## src/rtl/pipeline_hazard_ctrl.sv

```systemverilog
// pipeline_hazard_ctrl
// Hazard sequencer for a 5-stage MIPS pipe. It sits beside decode and drives the
// PC, IF/ID and ID/EX enables, the flushes and the ID/EX bubble.
//   - Load-use stall: one cycle, for the instruction held in IF/ID.
//   - Branch flush: FLUSH_CYC cycles after a branch taken in MEM.
//   - Memory freeze: the whole pipe holds while data memory is busy.
// Optional feature macro: PIPE_PERF_CNT_EN adds saturating stall and flush counters.
//
// Interface note: there is no valid/ready handshake. Every input is sampled on each
// rising edge. Every output is a function of the registered state and the current inputs.
//
// Flush counter meaning: flush_cnt_q holds the number of flush cycles still owed,
// including the current cycle. This holds in FLUSH and in FREEZE. A branch frozen
// in RUN therefore owes FLUSH_CYC cycles. A freeze entered from FLUSH keeps its
// remaining count. The cycle that leaves FREEZE is the first of the owed cycles.
module pipeline_hazard_ctrl #(
  parameter int FLUSH_CYC = 3,
  parameter int CNT_W     = 16
) (
  input  logic        i_clk,
  input  logic        i_rst,
  input  logic [31:0] i_data_Instr,
  input  logic        i_con_ex_memread,
  input  logic [4:0]  i_addr_ex_rt,
  input  logic        i_con_mem_branch_tk,
  input  logic        i_con_mem_busy,
  output logic        o_con_pc_we,
  output logic        o_con_ifid_we,
  output logic        o_con_ifid_flush,
  output logic        o_con_idex_bubble,
  output logic        o_con_exmem_flush,
  output logic [1:0]  o_con_state
`ifdef PIPE_PERF_CNT_EN
  ,
  output logic [CNT_W-1:0] o_data_stall_cnt,
  output logic [CNT_W-1:0] o_data_flush_cnt
`endif
);

  localparam logic [1:0] ST_RUN    = 2'd0;
  localparam logic [1:0] ST_FLUSH  = 2'd1;
  localparam logic [1:0] ST_FREEZE = 2'd2;

  localparam logic [2:0] CNT_FULL   = 3'(FLUSH_CYC);
  localparam logic [2:0] CNT_RELOAD = 3'(FLUSH_CYC - 1);

  logic [1:0] state_q, state_d;
  logic [2:0] flush_cnt_q, flush_cnt_d;
  logic       pend_br_q, pend_br_d;
  logic       lu_hit;
  logic       unused_instr_bits;

  // Only the rs and rt fields of the instruction take part in hazard detection.
  assign unused_instr_bits = ^{i_data_Instr[31:26], i_data_Instr[15:0]};

  assign lu_hit = i_con_ex_memread && (i_addr_ex_rt != 5'd0) &&
                  ((i_addr_ex_rt == i_data_Instr[25:21]) ||
                   (i_addr_ex_rt == i_data_Instr[20:16]));

  // State register: FSM state, owed flush count and pending-branch flag.
  always_ff @(posedge i_clk) begin
    if (i_rst) begin
      state_q     <= ST_RUN;
      flush_cnt_q <= 3'd0;
      pend_br_q   <= 1'b0;
    end else begin
      state_q     <= state_d;
      flush_cnt_q <= flush_cnt_d;
      pend_br_q   <= pend_br_d;
    end
  end

  // Next-state logic. Priority is busy, then branch/flush, then load-use.
  // Encoding 3 is not used and falls back to RUN.
  always_comb begin
    state_d     = state_q;
    flush_cnt_d = flush_cnt_q;
    pend_br_d   = pend_br_q;
    if (i_con_mem_busy) begin
      state_d = ST_FREEZE;
      if (i_con_mem_branch_tk) begin
        pend_br_d   = 1'b1;
        flush_cnt_d = CNT_FULL;
      end else if (state_q == ST_FLUSH) begin
        pend_br_d = 1'b1;
      end
    end else if (i_con_mem_branch_tk) begin
      // A fresh branch: this cycle flushes, and FLUSH covers the rest.
      pend_br_d   = 1'b0;
      flush_cnt_d = CNT_RELOAD;
      state_d     = (CNT_RELOAD != 3'd0) ? ST_FLUSH : ST_RUN;
    end else if (state_q == ST_FLUSH) begin
      if (flush_cnt_q <= 3'd1) begin
        flush_cnt_d = 3'd0;
        state_d     = ST_RUN;
      end else begin
        flush_cnt_d = flush_cnt_q - 3'd1;
      end
    end else if (state_q == ST_FREEZE) begin
      pend_br_d = 1'b0;
      if (pend_br_q && (flush_cnt_q > 3'd1)) begin
        flush_cnt_d = flush_cnt_q - 3'd1;
        state_d     = ST_FLUSH;
      end else begin
        flush_cnt_d = 3'd0;
        state_d     = ST_RUN;
      end
    end else begin
      state_d = ST_RUN;
    end
  end

  // Output logic: combinational from the registered state and the current inputs.
  always_comb begin
    o_con_pc_we       = 1'b1;
    o_con_ifid_we     = 1'b1;
    o_con_ifid_flush  = 1'b0;
    o_con_idex_bubble = 1'b0;
    o_con_exmem_flush = 1'b0;
    o_con_state       = state_q;
    if (i_rst) begin
      o_con_pc_we       = 1'b0;
      o_con_ifid_we     = 1'b0;
      o_con_ifid_flush  = 1'b1;
      o_con_idex_bubble = 1'b1;
      o_con_exmem_flush = 1'b1;
      o_con_state       = ST_RUN;
    end else if (i_con_mem_busy) begin
      o_con_pc_we   = 1'b0;
      o_con_ifid_we = 1'b0;
    end else if (i_con_mem_branch_tk || (state_q == ST_FLUSH) ||
                 ((state_q == ST_FREEZE) && pend_br_q)) begin
      o_con_ifid_flush  = 1'b1;
      o_con_idex_bubble = 1'b1;
      o_con_exmem_flush = 1'b1;
    end else if (lu_hit) begin
      o_con_pc_we       = 1'b0;
      o_con_ifid_we     = 1'b0;
      o_con_idex_bubble = 1'b1;
    end
  end

`ifdef PIPE_PERF_CNT_EN
  logic [CNT_W-1:0] stall_cnt_q, stall_cnt_d;
  logic [CNT_W-1:0] flush_perf_q, flush_perf_d;

  // Saturating event counters. Cycles spent in reset are not counted.
  always_comb begin
    stall_cnt_d  = stall_cnt_q;
    flush_perf_d = flush_perf_q;
    if (!i_rst && !o_con_pc_we && (stall_cnt_q != {CNT_W{1'b1}}))
      stall_cnt_d = stall_cnt_q + CNT_W'(1);
    if (!i_rst && o_con_ifid_flush && (flush_perf_q != {CNT_W{1'b1}}))
      flush_perf_d = flush_perf_q + CNT_W'(1);
  end

  // Counter registers, cleared by reset.
  always_ff @(posedge i_clk) begin
    if (i_rst) begin
      stall_cnt_q  <= '0;
      flush_perf_q <= '0;
    end else begin
      stall_cnt_q  <= stall_cnt_d;
      flush_perf_q <= flush_perf_d;
    end
  end

  assign o_data_stall_cnt = stall_cnt_q;
  assign o_data_flush_cnt = flush_perf_q;
`else
  localparam int unused_cnt_w = CNT_W;
`endif

endmodule

```

## config.mk

```make
export PLATFORM = ihp-sg13g2
export DESIGN_NAME = pipeline_hazard_ctrl
export DESIGN_NICKNAME = d
export VERILOG_FILES = /design/src/rtl/pipeline_hazard_ctrl.sv
export SDC_FILE = /design/constraint.sdc
export NUM_CORES = 1
export LEC_CHECK = 0
export ABC_AREA = 1
export BUFFER_PORTS_ARGS = -buffer_cell sg13g2_buf_4
export CORE_AREA = 20 20 83 86
export CTS_CLUSTER_SIZE = 4
export DETAILED_ROUTE_END_ITERATION = 12
export DIE_AREA = 0 0 103 106
export PLACE_DENSITY = 0.61
export RECOVER_POWER = 100
export SYNTH_ARGS = -nofsm -noshare
export SYNTH_HDL_FRONTEND = slang
export SYNTH_SLANG_ARGS = --single-unit
```

## constraint.sdc

```tcl
create_clock -name i_clk -period 0.89 [get_ports i_clk]
set_input_delay 0.0445 -clock i_clk [delete_from_list [all_inputs] [get_ports i_clk]]
set_output_delay 0.0445 -clock i_clk [all_outputs]
set_load 0.005 [all_outputs]
```

==> results of run 1 <==
[layout by cell type, fill, tap and decap left out, types with 3 or more instances in the layout]
cell	synthesis	final
nor2_1	10	10
xor2_1	3	3
nand3_1	4	4
o21ai_1	3	3
buf_4	1	24
buf_2	0	4
buf_1	2	6
nand2_2	6	6
a21oi_1	8	7
inv_1	10	9
tiehi	1	6
xnor2_1	8	8
nand2_1	8	8
dfrbpq_1	6	4
[worst paths after layout]
path / from / endpoint / slack [ps] / depth (start not counted)
hold reg to reg: flush_cnt_q[2]$_SDFFE_PP0P_ / flush_cnt_q[2]$_SDFFE_PP0P_ / 280 / 2
hold / removal: i_con_mem_branch_tk / state_q[0]$_SDFFE_PP0P_ / 140 / 3
setup reg to reg: state_q[1]$_SDFFE_PP0P_ / flush_cnt_q[0]$_SDFFE_PP0P_ / 30 / 9
setup / recovery: state_q[1]$_SDFFE_PP0P_ / o_con_idex_bubble / 10 / 7
[synth_stat cells, drive strengths merged]
cell	number
nand2	14
inv	12
nor2	12
a21oi	9
xnor2	8
dfrbpq	6
nand3	4
buf	3
o21ai	3
xor2	3
nor3	2
a221oi	1
and2	1
nand4	1
nor2b	1
tiehi	1
[cells by family (layout without fill, tap and decap cells)]
group           after synthesis  in the layout
other cells                   1              6
flops                         6              6
compound gates               13             13
buf+inv                      15             47
xor+xnor                     11             11
simple gates                 35             35
[area by class of cell]
class                   instances  area (sq um)  share of cell area
clock buffers                   3         27.22             0.01873
inverters                      12         74.39             0.05119
flip-flops and latches          6         297.6              0.2047
repair buffers                 32         415.5              0.2859
tie cells                       6         43.55             0.02996
multi-input cells              59         595.1              0.4095
[worst register-to-register path, stage delays in order (launching register included)]
cell,delay (ps)
dfrbpq_2,190
inv_4,30
nor2_2,70
inv_2,40
buf_1,60
buf_2,70
nand2_2,40
o21ai_1,80
a21oi_1,80
and2_1,90
[metrics by stage]
stage            util  area [sq um]  total power, uW  std cells
6_report       0.3851          1453            696.0        118
5_1_grt        0.3851          1453            731.8        118
4_1_cts        0.3827          1444            700.6        116
3_5_place_dp   0.3668          1384            574.6        110
3_3_place_gp   0.3668          1384            570.9        110
2_1_floorplan       -          1029            483.3         86
[where the power goes]
| group | switching, uW | internal (uW) |
|---|---|---|
| Sequential | 6.86 | 383 |
| Combinational | 84.7 | 102 |
| Clock | 52.7 | 65.9 |
| Total | 144 | 552 |
[metal layers]
| metal | vias to the layer above | GRT usage |
|---|---|---|
| Metal2 | 233 | 0.09609 |
| Metal1 | 324 | - |
| Metal3 | 0 | 0.03983 |
| Metal4 | 0 | 0 |
| Metal5 | - | 0 |
[flip-flops by register name, indices dropped and copies added, names as in the netlist]
register     cells
flush_cnt_q      3
pend_br_q        1
state_q          2
[repair_timing]
action | 4_1_cts | 5_1_grt
pin swaps | 5 | 2
cloned | 0 | 0
hold buffers | 0 | 0
setup buffers | 3 | 2
gates resized for setup | 4 | 2
setup endpoints to repair | 5 | 6
==> metrics.csv, run 1 <==
metric,value,unit
worst slew pin tran,151.2,ps
Layout area overhead,46.43,%
placement-stage worst setup slack,116.0,ps
Layout Nets,162,
crit-path leading delay family,compound AO/OA/AOI/OAI gates,
maximum achievable frequency,1.138,GHz
Mapped Avg Cell Area,12.25,sq um
final worst-path setup slack,11.55,ps
area share of xor/xnor cells in the synthesized design,0.1609,
number of CTS-inserted buffers,3,
Arrival @ worst endpoint,830,ps
H-tree depth reported by CTS,1,
RD Place Congestion,0.4876,
total track usage,0.03179,
sum of routed wire length over all layers,2264,um
"antenna viol nets, final",0,
wire length on Metal3,762,um
proportion of layout cells with a drive suffix above 1,0.3644,
highest signal layer in the routed design,Metal3,
outcome,completed,
count of input and output buffers,26,
RSZ-0062 raised after global routing,yes,
simple-gate share of the synthesized area,0.3035,
maximum fanout along the worst path,4,
vias,557,
largest family of logic cells by synthesized area,simple AND/OR/NAND/NOR gates,
Crit-path slowest cell,dfrbpq_2,
first-pass GRT wire length,3787,um
clk buf depth,2,
initial cell density of the core,0.2630,
max-cap check violation count,0,
proportion of synthesized area in mux cells,0,
Via density,4.720,
CP startpoint kind,flop,
maximum cell stage delay along the critical path,190,ps
Synth Instances,81,
fraction of post-synthesis cell area in the top cell type by area,0.2962,
CP bufs+invs,3,
DRC violation total after the first TritonRoute iteration,27,
cell area after technology mapping,992.5,sq um
clock latency reported for the late side of the worst-skew pair,140,ps
number of tapcells,0,
total I/O pin count,49,
nature of the critical path endpoint,primary output,
initial antenna violation count,0,
number of pins exceeding their max-slew limit in the final report,0,
n_diodes,0,
ranking of synthesized cells by area,"dfrbpq_1 (30%), xnor2_1 (12%), a21oi_1 (7.3%)",
data required time of the worst path,850,ps
Horiz. Die Dim,103,um
part of the Yosys area used for sequential elements,0.2962,
detailed-router iteration count before antenna repair,2,
buffer type at the clock tree root,buf_2,
worst-case hold slack,136.8,ps
Setup TNS,0,ps
register clock-pin slew on the reported worst setup and hold paths,30,ps
cell area power density,478.9,nW/um^2
"Remaining Overflow, GRT",0,
total half-perimeter wirelength after legalization and detailed placement,2012,um
pin count of the biggest net entering global routing,8,
chain of cells forming the critical path,"inv_4, nor2_2, inv_2, o21ai_1, a21oi_2, nand2_1, buf_4",
start-to-end type of the worst setup path,flop to primary output,
post-synth top area cell,dfrbpq_1,
post-route minimum period,878.4,ps
number of setup violations in the final report,0,
Worst Skew,1.916,ps
pins over their fanout limit,0,
number of hold-slack violations in the final timing report,0,
Metal4 routed WL,0,um
flip-flop and latch count after synthesis,6,
full die area,10920,sq um
period utilisation layout,0.9870,
length of routed wiring on Metal2,1501,um
number of design rule violations left after detail routing,0,
number of warnings issued by yosys,1,
number of clock sinks seen by CTS,6,
number of core rows,16,
routed length per placed instance,19.19,um
worst min path class,input port to flop,
area fraction in compound gates after synthesis,0.1298,
Yosys cell types,22,
number of global-route vias before repair,606,
VDD IR-drop max,0.006504,V
static leakage power,0.1515,uW
relative slew slack,0.9397,
vertical die dimension,106,um
clock tree from TritonCTS,done,
core area,3774,sq um
FILL cells,259,
Note: power is estimated with default switching activity, not from simulation.
==> run 2, diff against run 1 <==
--- a/config.mk
+++ b/config.mk
@@ -6,12 +6,12 @@
 export NUM_CORES = 1
 export LEC_CHECK = 0
 export ABC_AREA = 1
-export BUFFER_PORTS_ARGS = -buffer_cell sg13g2_buf_4
 export CORE_AREA = 20 20 83 86
 export CTS_CLUSTER_SIZE = 4
 export DETAILED_ROUTE_END_ITERATION = 12
 export DIE_AREA = 0 0 103 106
-export PLACE_DENSITY = 0.61
+export DONT_BUFFER_PORTS = 1
+export PLACE_DENSITY = 0.46
 export RECOVER_POWER = 100
 export SYNTH_ARGS = -nofsm -noshare
 export SYNTH_HDL_FRONTEND = slang
==> run 2 against run 1 <==
Clock power is 11% higher. Cell count is 24% lower. Routed wire length is 6.4% lower. Count of clock-buffer cells in the layout stayed put. Hold slack worse by 130 ps. Non-clock buffer count is 28 lower. Sequential power hardly changed. Design area is 25% lower. Sequential cell count stayed put. Sequential share of layout area is 7.0 points higher. Die area stayed put. Largest power group unchanged.
==> metrics.csv, run 2 (synthesized netlist as in run 1, its figures left out) <==
metric,value,unit
outcome,completed,
register clock-pin slew on the reported worst setup and hold paths,50,ps
number of setup violations in the final report,0,
clock tree from TritonCTS,done,
cell area power density,583.0,nW/um^2
length in cells of the worst reg-to-reg path,7,
cell area after layout,1083,sq um
startpoint of the lowest-slack register-to-register path,state_q[1]$_SDFFE_PP0P_,
highest signal layer in the routed design,Metal4,
Layout Nets,134,
initial cell density of the core,0.2630,
RSZ-0062 raised after global routing,yes,
max-cap check violation count,0,
total I/O pin count,49,
maximum achievable frequency,1.156,GHz
n_diodes,0,
register-to-register setup slack,70,ps
final instance count without filler cells,90,
Hold EP,flush_cnt_q[0]$_SDFFE_PP0P_,
proportion of layout cells with a drive suffix above 1,0.2222,
maximum fanout along the worst path,4,
most common cell type on the critical path,inv_2,
DRC violation total after the first TritonRoute iteration,13,
detailed-router iteration count before antenna repair,2,
Via density,5.311,
fraction of power consumed by combinational cells,0.174,
wire length on Metal3,784,um
number of global-route vias before repair,509,
worst slew pin tran,175.8,ps
CP bufs+invs,3,
data required time of the worst path,850,ps
number of clock sinks seen by CTS,6,
nature of the critical path endpoint,primary output,
sequential cell fraction of total power,0.617,
number of hold-slack violations in the final timing report,0,
number of design rule violations left after detail routing,0,
first-pass GRT wire length,3362,um
net switching component of the power,134.5,uW
core area,3774,sq um
"Remaining Overflow, GRT",0,
relative slew slack,0.9299,
FILL cells,289,
capture point of the worst reg-to-reg path,flush_cnt_q[1]$_SDFFE_PP0P_,
start-to-end type of the worst setup path,flop to primary output,
Crit-path slowest cell,dfrbpq_2,
H-tree depth reported by CTS,1,
post-route minimum period,864.9,ps
"commonest cells after routing, fill and taps aside","nor2_1 (10), inv_1 (9), xnor2_1 (8), nand2_2 (8), a21oi_1 (7)",
clock latency reported for the late side of the worst-skew pair,150,ps
total internal power,496.8,uW
number of core rows,16,
Arrival @ worst endpoint,820,ps
RD Place Congestion,0.5017,
routed length per placed instance,23.56,um
VDD IR-drop max,0.003213,V
"most common cell after layout, fill and taps aside",nor2_1,
period utilisation layout,0.9718,
vias,478,
total track usage,0.02957,
startpoint of the tightest hold check path,i_rst,
number of tapcells,0,
Horiz. Die Dim,103,um
register with the highest flop count,flush_cnt_q,
buffer type at the clock tree root,buf_2,
length of routed wiring on Metal2,1328,um
worst min path class,input port to flop,
number of cells on the worst hold path,2,
pins over their fanout limit,0,
Worst Skew,4.743,ps
full die area,10920,sq um
initial antenna violation count,0,
CP startpoint kind,flop,
largest registers ranked by flip-flop count,"flush_cnt_q x3, state_q x2, pend_br_q x1",
pin count of the biggest net entering global routing,7,
"antenna viol nets, final",0,
Layout area overhead,9.141,%
part of the total power dissipated in the clock network,0.209,
clk buf depth,2,
number of pins exceeding their max-slew limit in the final report,0,
number of CTS-inserted buffers,3,
crit-path leading delay family,compound AO/OA/AOI/OAI gates,
count of input and output buffers,0,
maximum cell stage delay along the critical path,200,ps
"number of placed instances, taps included",83,
sum of routed wire length over all layers,2120,um
total half-perimeter wirelength after legalization and detailed placement,1764,um
chain of cells forming the critical path,"inv_4, nor2_2, inv_2, o21ai_1, a21oi_2, inv_2",
Metal4 routed WL,7,um
Largest register FFs,3,
worst-case hold slack,10.08,ps
vertical die dimension,106,um
area post-placement,999.7,sq um
sw frac,0.2131,
static leakage power,0.1662,uW
==> run 2: cell count changes in the layout (fill, tap and decap cells not counted), moves of 2 or more <==
cell	before	now
buf_1	6	3
nand2_1	8	6
buf_4	24	0
nand2_2	6	8
==> run 2: area by class of cell <==
cell class / instances / area (sq um) / share of cell area
Multi-Input combinational cell: 59 / 602.4 / 0.5561
Sequential cell: 6 / 297.6 / 0.2747
Inverter: 12 / 74.39 / 0.06868
Clock buffer: 3 / 27.22 / 0.02513
Timing Repair Buffer: 4 / 38.10 / 0.03518
Tie cell: 6 / 43.55 / 0.04020
==> run 2: power by group through the flow <==
stage	combinational, uW	sequential, uW	clock [uW]
floorplan	92.5	391	0
global placement	99.9	392	0
detailed placement	100	392	0
CTS	105	388	136
global route	127	390	152
finish	110	389	132
==> run 2: how the worst max path moves through the flow <==
| stage | endpoint | from | slack (ps) | cells past startpoint |
|---|---|---|---|---|
| final | o_con_exmem_flush | state_q[1]$_SDFFE_PP0P_ | 30 | 6 |
| after global routing | o_con_exmem_flush | state_q[1]$_SDFFE_PP0P_ | -50 | 6 |
| after CTS | o_con_ifid_we | state_q[1]$_SDFFE_PP0P_ | 30 | 6 |
| after detailed placement | state_q[0]$_SDFFE_PP0P_ | state_q[1]$_SDFFE_PP0P_ | 100 | 6 |
| after global placement | state_q[0]$_SDFFE_PP0P_ | state_q[1]$_SDFFE_PP0P_ | 100 | 6 |
| after floorplan | state_q[0]$_SDFFE_PP0P_ | state_q[1]$_SDFFE_PP0P_ | 200 | 6 |
==> run 2: worst reg2reg max path, delay by kind of cell, from the launching register on <==
kind / cells / stage delay [ps]
AO/OA/AOI/OAI: 2 / 220
AND/OR/NAND/NOR: 2 / 110
buffers and inverters: 3 / 150
flip-flops: 1 / 200
==> run 2: per-layer routing <==
layer   track usage  vias up
Metal4            0        0
Metal2      0.08184      207
Metal1            -      268
Metal5            0        -
Metal3      0.04246        3
==> run 2: metrics by stage <==
step             util  setup slack (ps)  power, uW  TNS, ps
6_report       0.2870             25.12      631.5        0
5_1_grt        0.2870            -45.55      670.0   -228.9
4_1_cts        0.2764             30.44      628.6        0
3_5_place_dp   0.2649             104.1      492.7        0
3_3_place_gp   0.2649             102.2      492.1        0
2_1_floorplan       -             198.5      483.3        0
==> run 2: timing repair <==
action	CTS	global route
hold buffers	1	0
setup buffers	0	3
gates resized for setup	0	6
hold endpoints to repair	4	0
endpoints found under the setup margin	0	5
==> run 3, diff against run 2 <==
--- a/config.mk
+++ b/config.mk
@@ -11,6 +11,7 @@
 export DETAILED_ROUTE_END_ITERATION = 12
 export DIE_AREA = 0 0 103 106
 export DONT_BUFFER_PORTS = 1
+export MAX_ROUTING_LAYER = Metal4
 export PLACE_DENSITY = 0.46
 export RECOVER_POWER = 100
 export SYNTH_ARGS = -nofsm -noshare
==> run 3 against run 2 <==
Cell count unchanged. Worst setup slack better by 2.0 ps. Routed wire length is 0.52% higher. Combinational power is essentially flat. Register-to-register slack about the same. First-iteration DRC count grew 85%. Global-route usage is 1.2 points higher. Die area unchanged. Critical endpoint unchanged. Highest routed layer unchanged.
==> metrics.csv, run 3 (synthesized netlist as in run 1, its figures left out) <==
metric,value,unit
outcome,completed,
maximum cell stage delay along the critical path,200,ps
Largest register FFs,3,
register clock-pin slew on the reported worst setup and hold paths,40,ps
full die area,10920,sq um
Worst Skew,3.500,ps
number of CTS-inserted buffers,3,
initial antenna violation count,0,
total half-perimeter wirelength after legalization and detailed placement,1764,um
"antenna viol nets, final",0,
clock latency reported for the late side of the worst-skew pair,140,ps
routed length per placed instance,23.68,um
period utilisation layout,0.9695,
final instance count without filler cells,90,
RSZ-0062 raised after global routing,yes,
sum of routed wire length over all layers,2131,um
pin count of the biggest net entering global routing,7,
cell area after layout,1083,sq um
area post-placement,999.7,sq um
clk buf depth,2,
register with the highest flop count,flush_cnt_q,
buffer type at the clock tree root,buf_2,
data required time of the worst path,850,ps
vias,482,
number of setup violations in the final report,0,
relative slew slack,0.9300,
worst slew pin tran,175.5,ps
"number of placed instances, taps included",83,
"most common cell after layout, fill and taps aside",nor2_1,
maximum achievable frequency,1.159,GHz
worst-case hold slack,9.625,ps
count of input and output buffers,0,
DRC violation total after the first TritonRoute iteration,24,
pins over their fanout limit,0,
initial cell density of the core,0.2630,
final core utilization,0.2870,
vertical die dimension,106,um
number of pins exceeding their max-slew limit in the final report,0,
start-to-end type of the worst setup path,flop to primary output,
max-cap check violation count,0,
static leakage power,0.1662,uW
Layout Nets,134,
number of tapcells,0,
clock tree from TritonCTS,done,
Arrival @ worst endpoint,820,ps
VDD IR-drop max,0.003216,V
core area,3774,sq um
chain of cells forming the critical path,"inv_4, nor2_2, inv_2, o21ai_1, a21oi_2, inv_2",
number of design rule violations left after detail routing,0,
worst min path class,input port to flop,
Horiz. Die Dim,103,um
largest registers ranked by flip-flop count,"flush_cnt_q x3, state_q x2, pend_br_q x1",
Via density,5.356,
n_diodes,0,
"commonest cells after routing, fill and taps aside","nor2_1 (10), inv_1 (9), xnor2_1 (8), nand2_2 (8), a21oi_1 (7)",
Layout area overhead,9.141,%
number of global-route vias before repair,517,
maximum fanout along the worst path,4,
"Remaining Overflow, GRT",0,
detailed-router iteration count before antenna repair,2,
first-pass GRT wire length,3369,um
post-route minimum period,862.9,ps
CP startpoint kind,flop,
total I/O pin count,49,
H-tree depth reported by CTS,1,
nature of the critical path endpoint,primary output,
total track usage,0.04169,
proportion of layout cells with a drive suffix above 1,0.2222,
number of core rows,16,
Crit-path slowest cell,dfrbpq_2,
number of hold-slack violations in the final timing report,0,
most common cell type on the critical path,inv_2,
number of clock sinks seen by CTS,6,
cell area power density,583.3,nW/um^2
RD Place Congestion,0.6191,
==> run 3: cell counts in the layout (fill, tap and decap cells not counted) <==
No cell type changed its count.
==> run 3: where the power goes <==
group / internal (uW) / switching [uW] / total (uW)
clock: 66.3 / 65.7 / 132
combinational: 47.9 / 62.3 / 110
sequential: 383 / 6.92 / 389
total: 497 / 135 / 632
==> run 3: timing repair <==
action | in CTS | in global routing
hold endpoints to repair | 4 | 0
setup buffers | 0 | 3
resized for setup | 0 | 6
hold buffers | 1 | 0
endpoints found under the setup margin | 0 | 5
==> run 3: worst paths after layout <==
| kind | slack (ps) | endpoint | startpoint | cells past startpoint |
|---|---|---|---|---|
| worst max register to register | 70 | flush_cnt_q[1]$_SDFFE_PP0P_ | state_q[1]$_SDFFE_PP0P_ | 7 |
| worst min register to register | 280 | flush_cnt_q[2]$_SDFFE_PP0P_ | flush_cnt_q[2]$_SDFFE_PP0P_ | 2 |
| worst min-delay path | 10 | flush_cnt_q[0]$_SDFFE_PP0P_ | i_rst | 2 |
| worst max-delay path | 30 | o_con_exmem_flush | state_q[1]$_SDFFE_PP0P_ | 6 |
==> run 3: layer usage <==
layer,global-route usage,wire (um)
Metal2,0.08184,1336
Metal3,0.04246,787
Metal4,0.0004598,7
Metal5,-,0
==> run 3: critical path, delay by kind of cell (launching register included) <==
kind            cells  cell delay, ps
simple gates        1              70
flops               1             200
buf+inv             3             120
compound gates      2             290
==> run 3: cell type report <==
class | count | area (sq um)
Timing Repair Buffer | 4 | 38.10
Multi-Input combinational cell | 59 | 602.4
Tie cell | 6 | 43.55
Clock buffer | 3 | 27.22
Fill cell | 289 | 2691
Sequential cell | 6 | 297.6
Inverter | 12 | 74.39
==> run 3: per-stage QoR <==
stage / setup WS [ps] / total power (uW) / TNS [ps]
CTS: 30.44 / 628.6 / 0
floorplan: 198.5 / 483.3 / 0
global route: -45.29 / 671.9 / -227.3
finish: 27.12 / 631.8 / 0
detailed placement: 104.1 / 492.7 / 0
global placement: 102.2 / 492.1 / 0
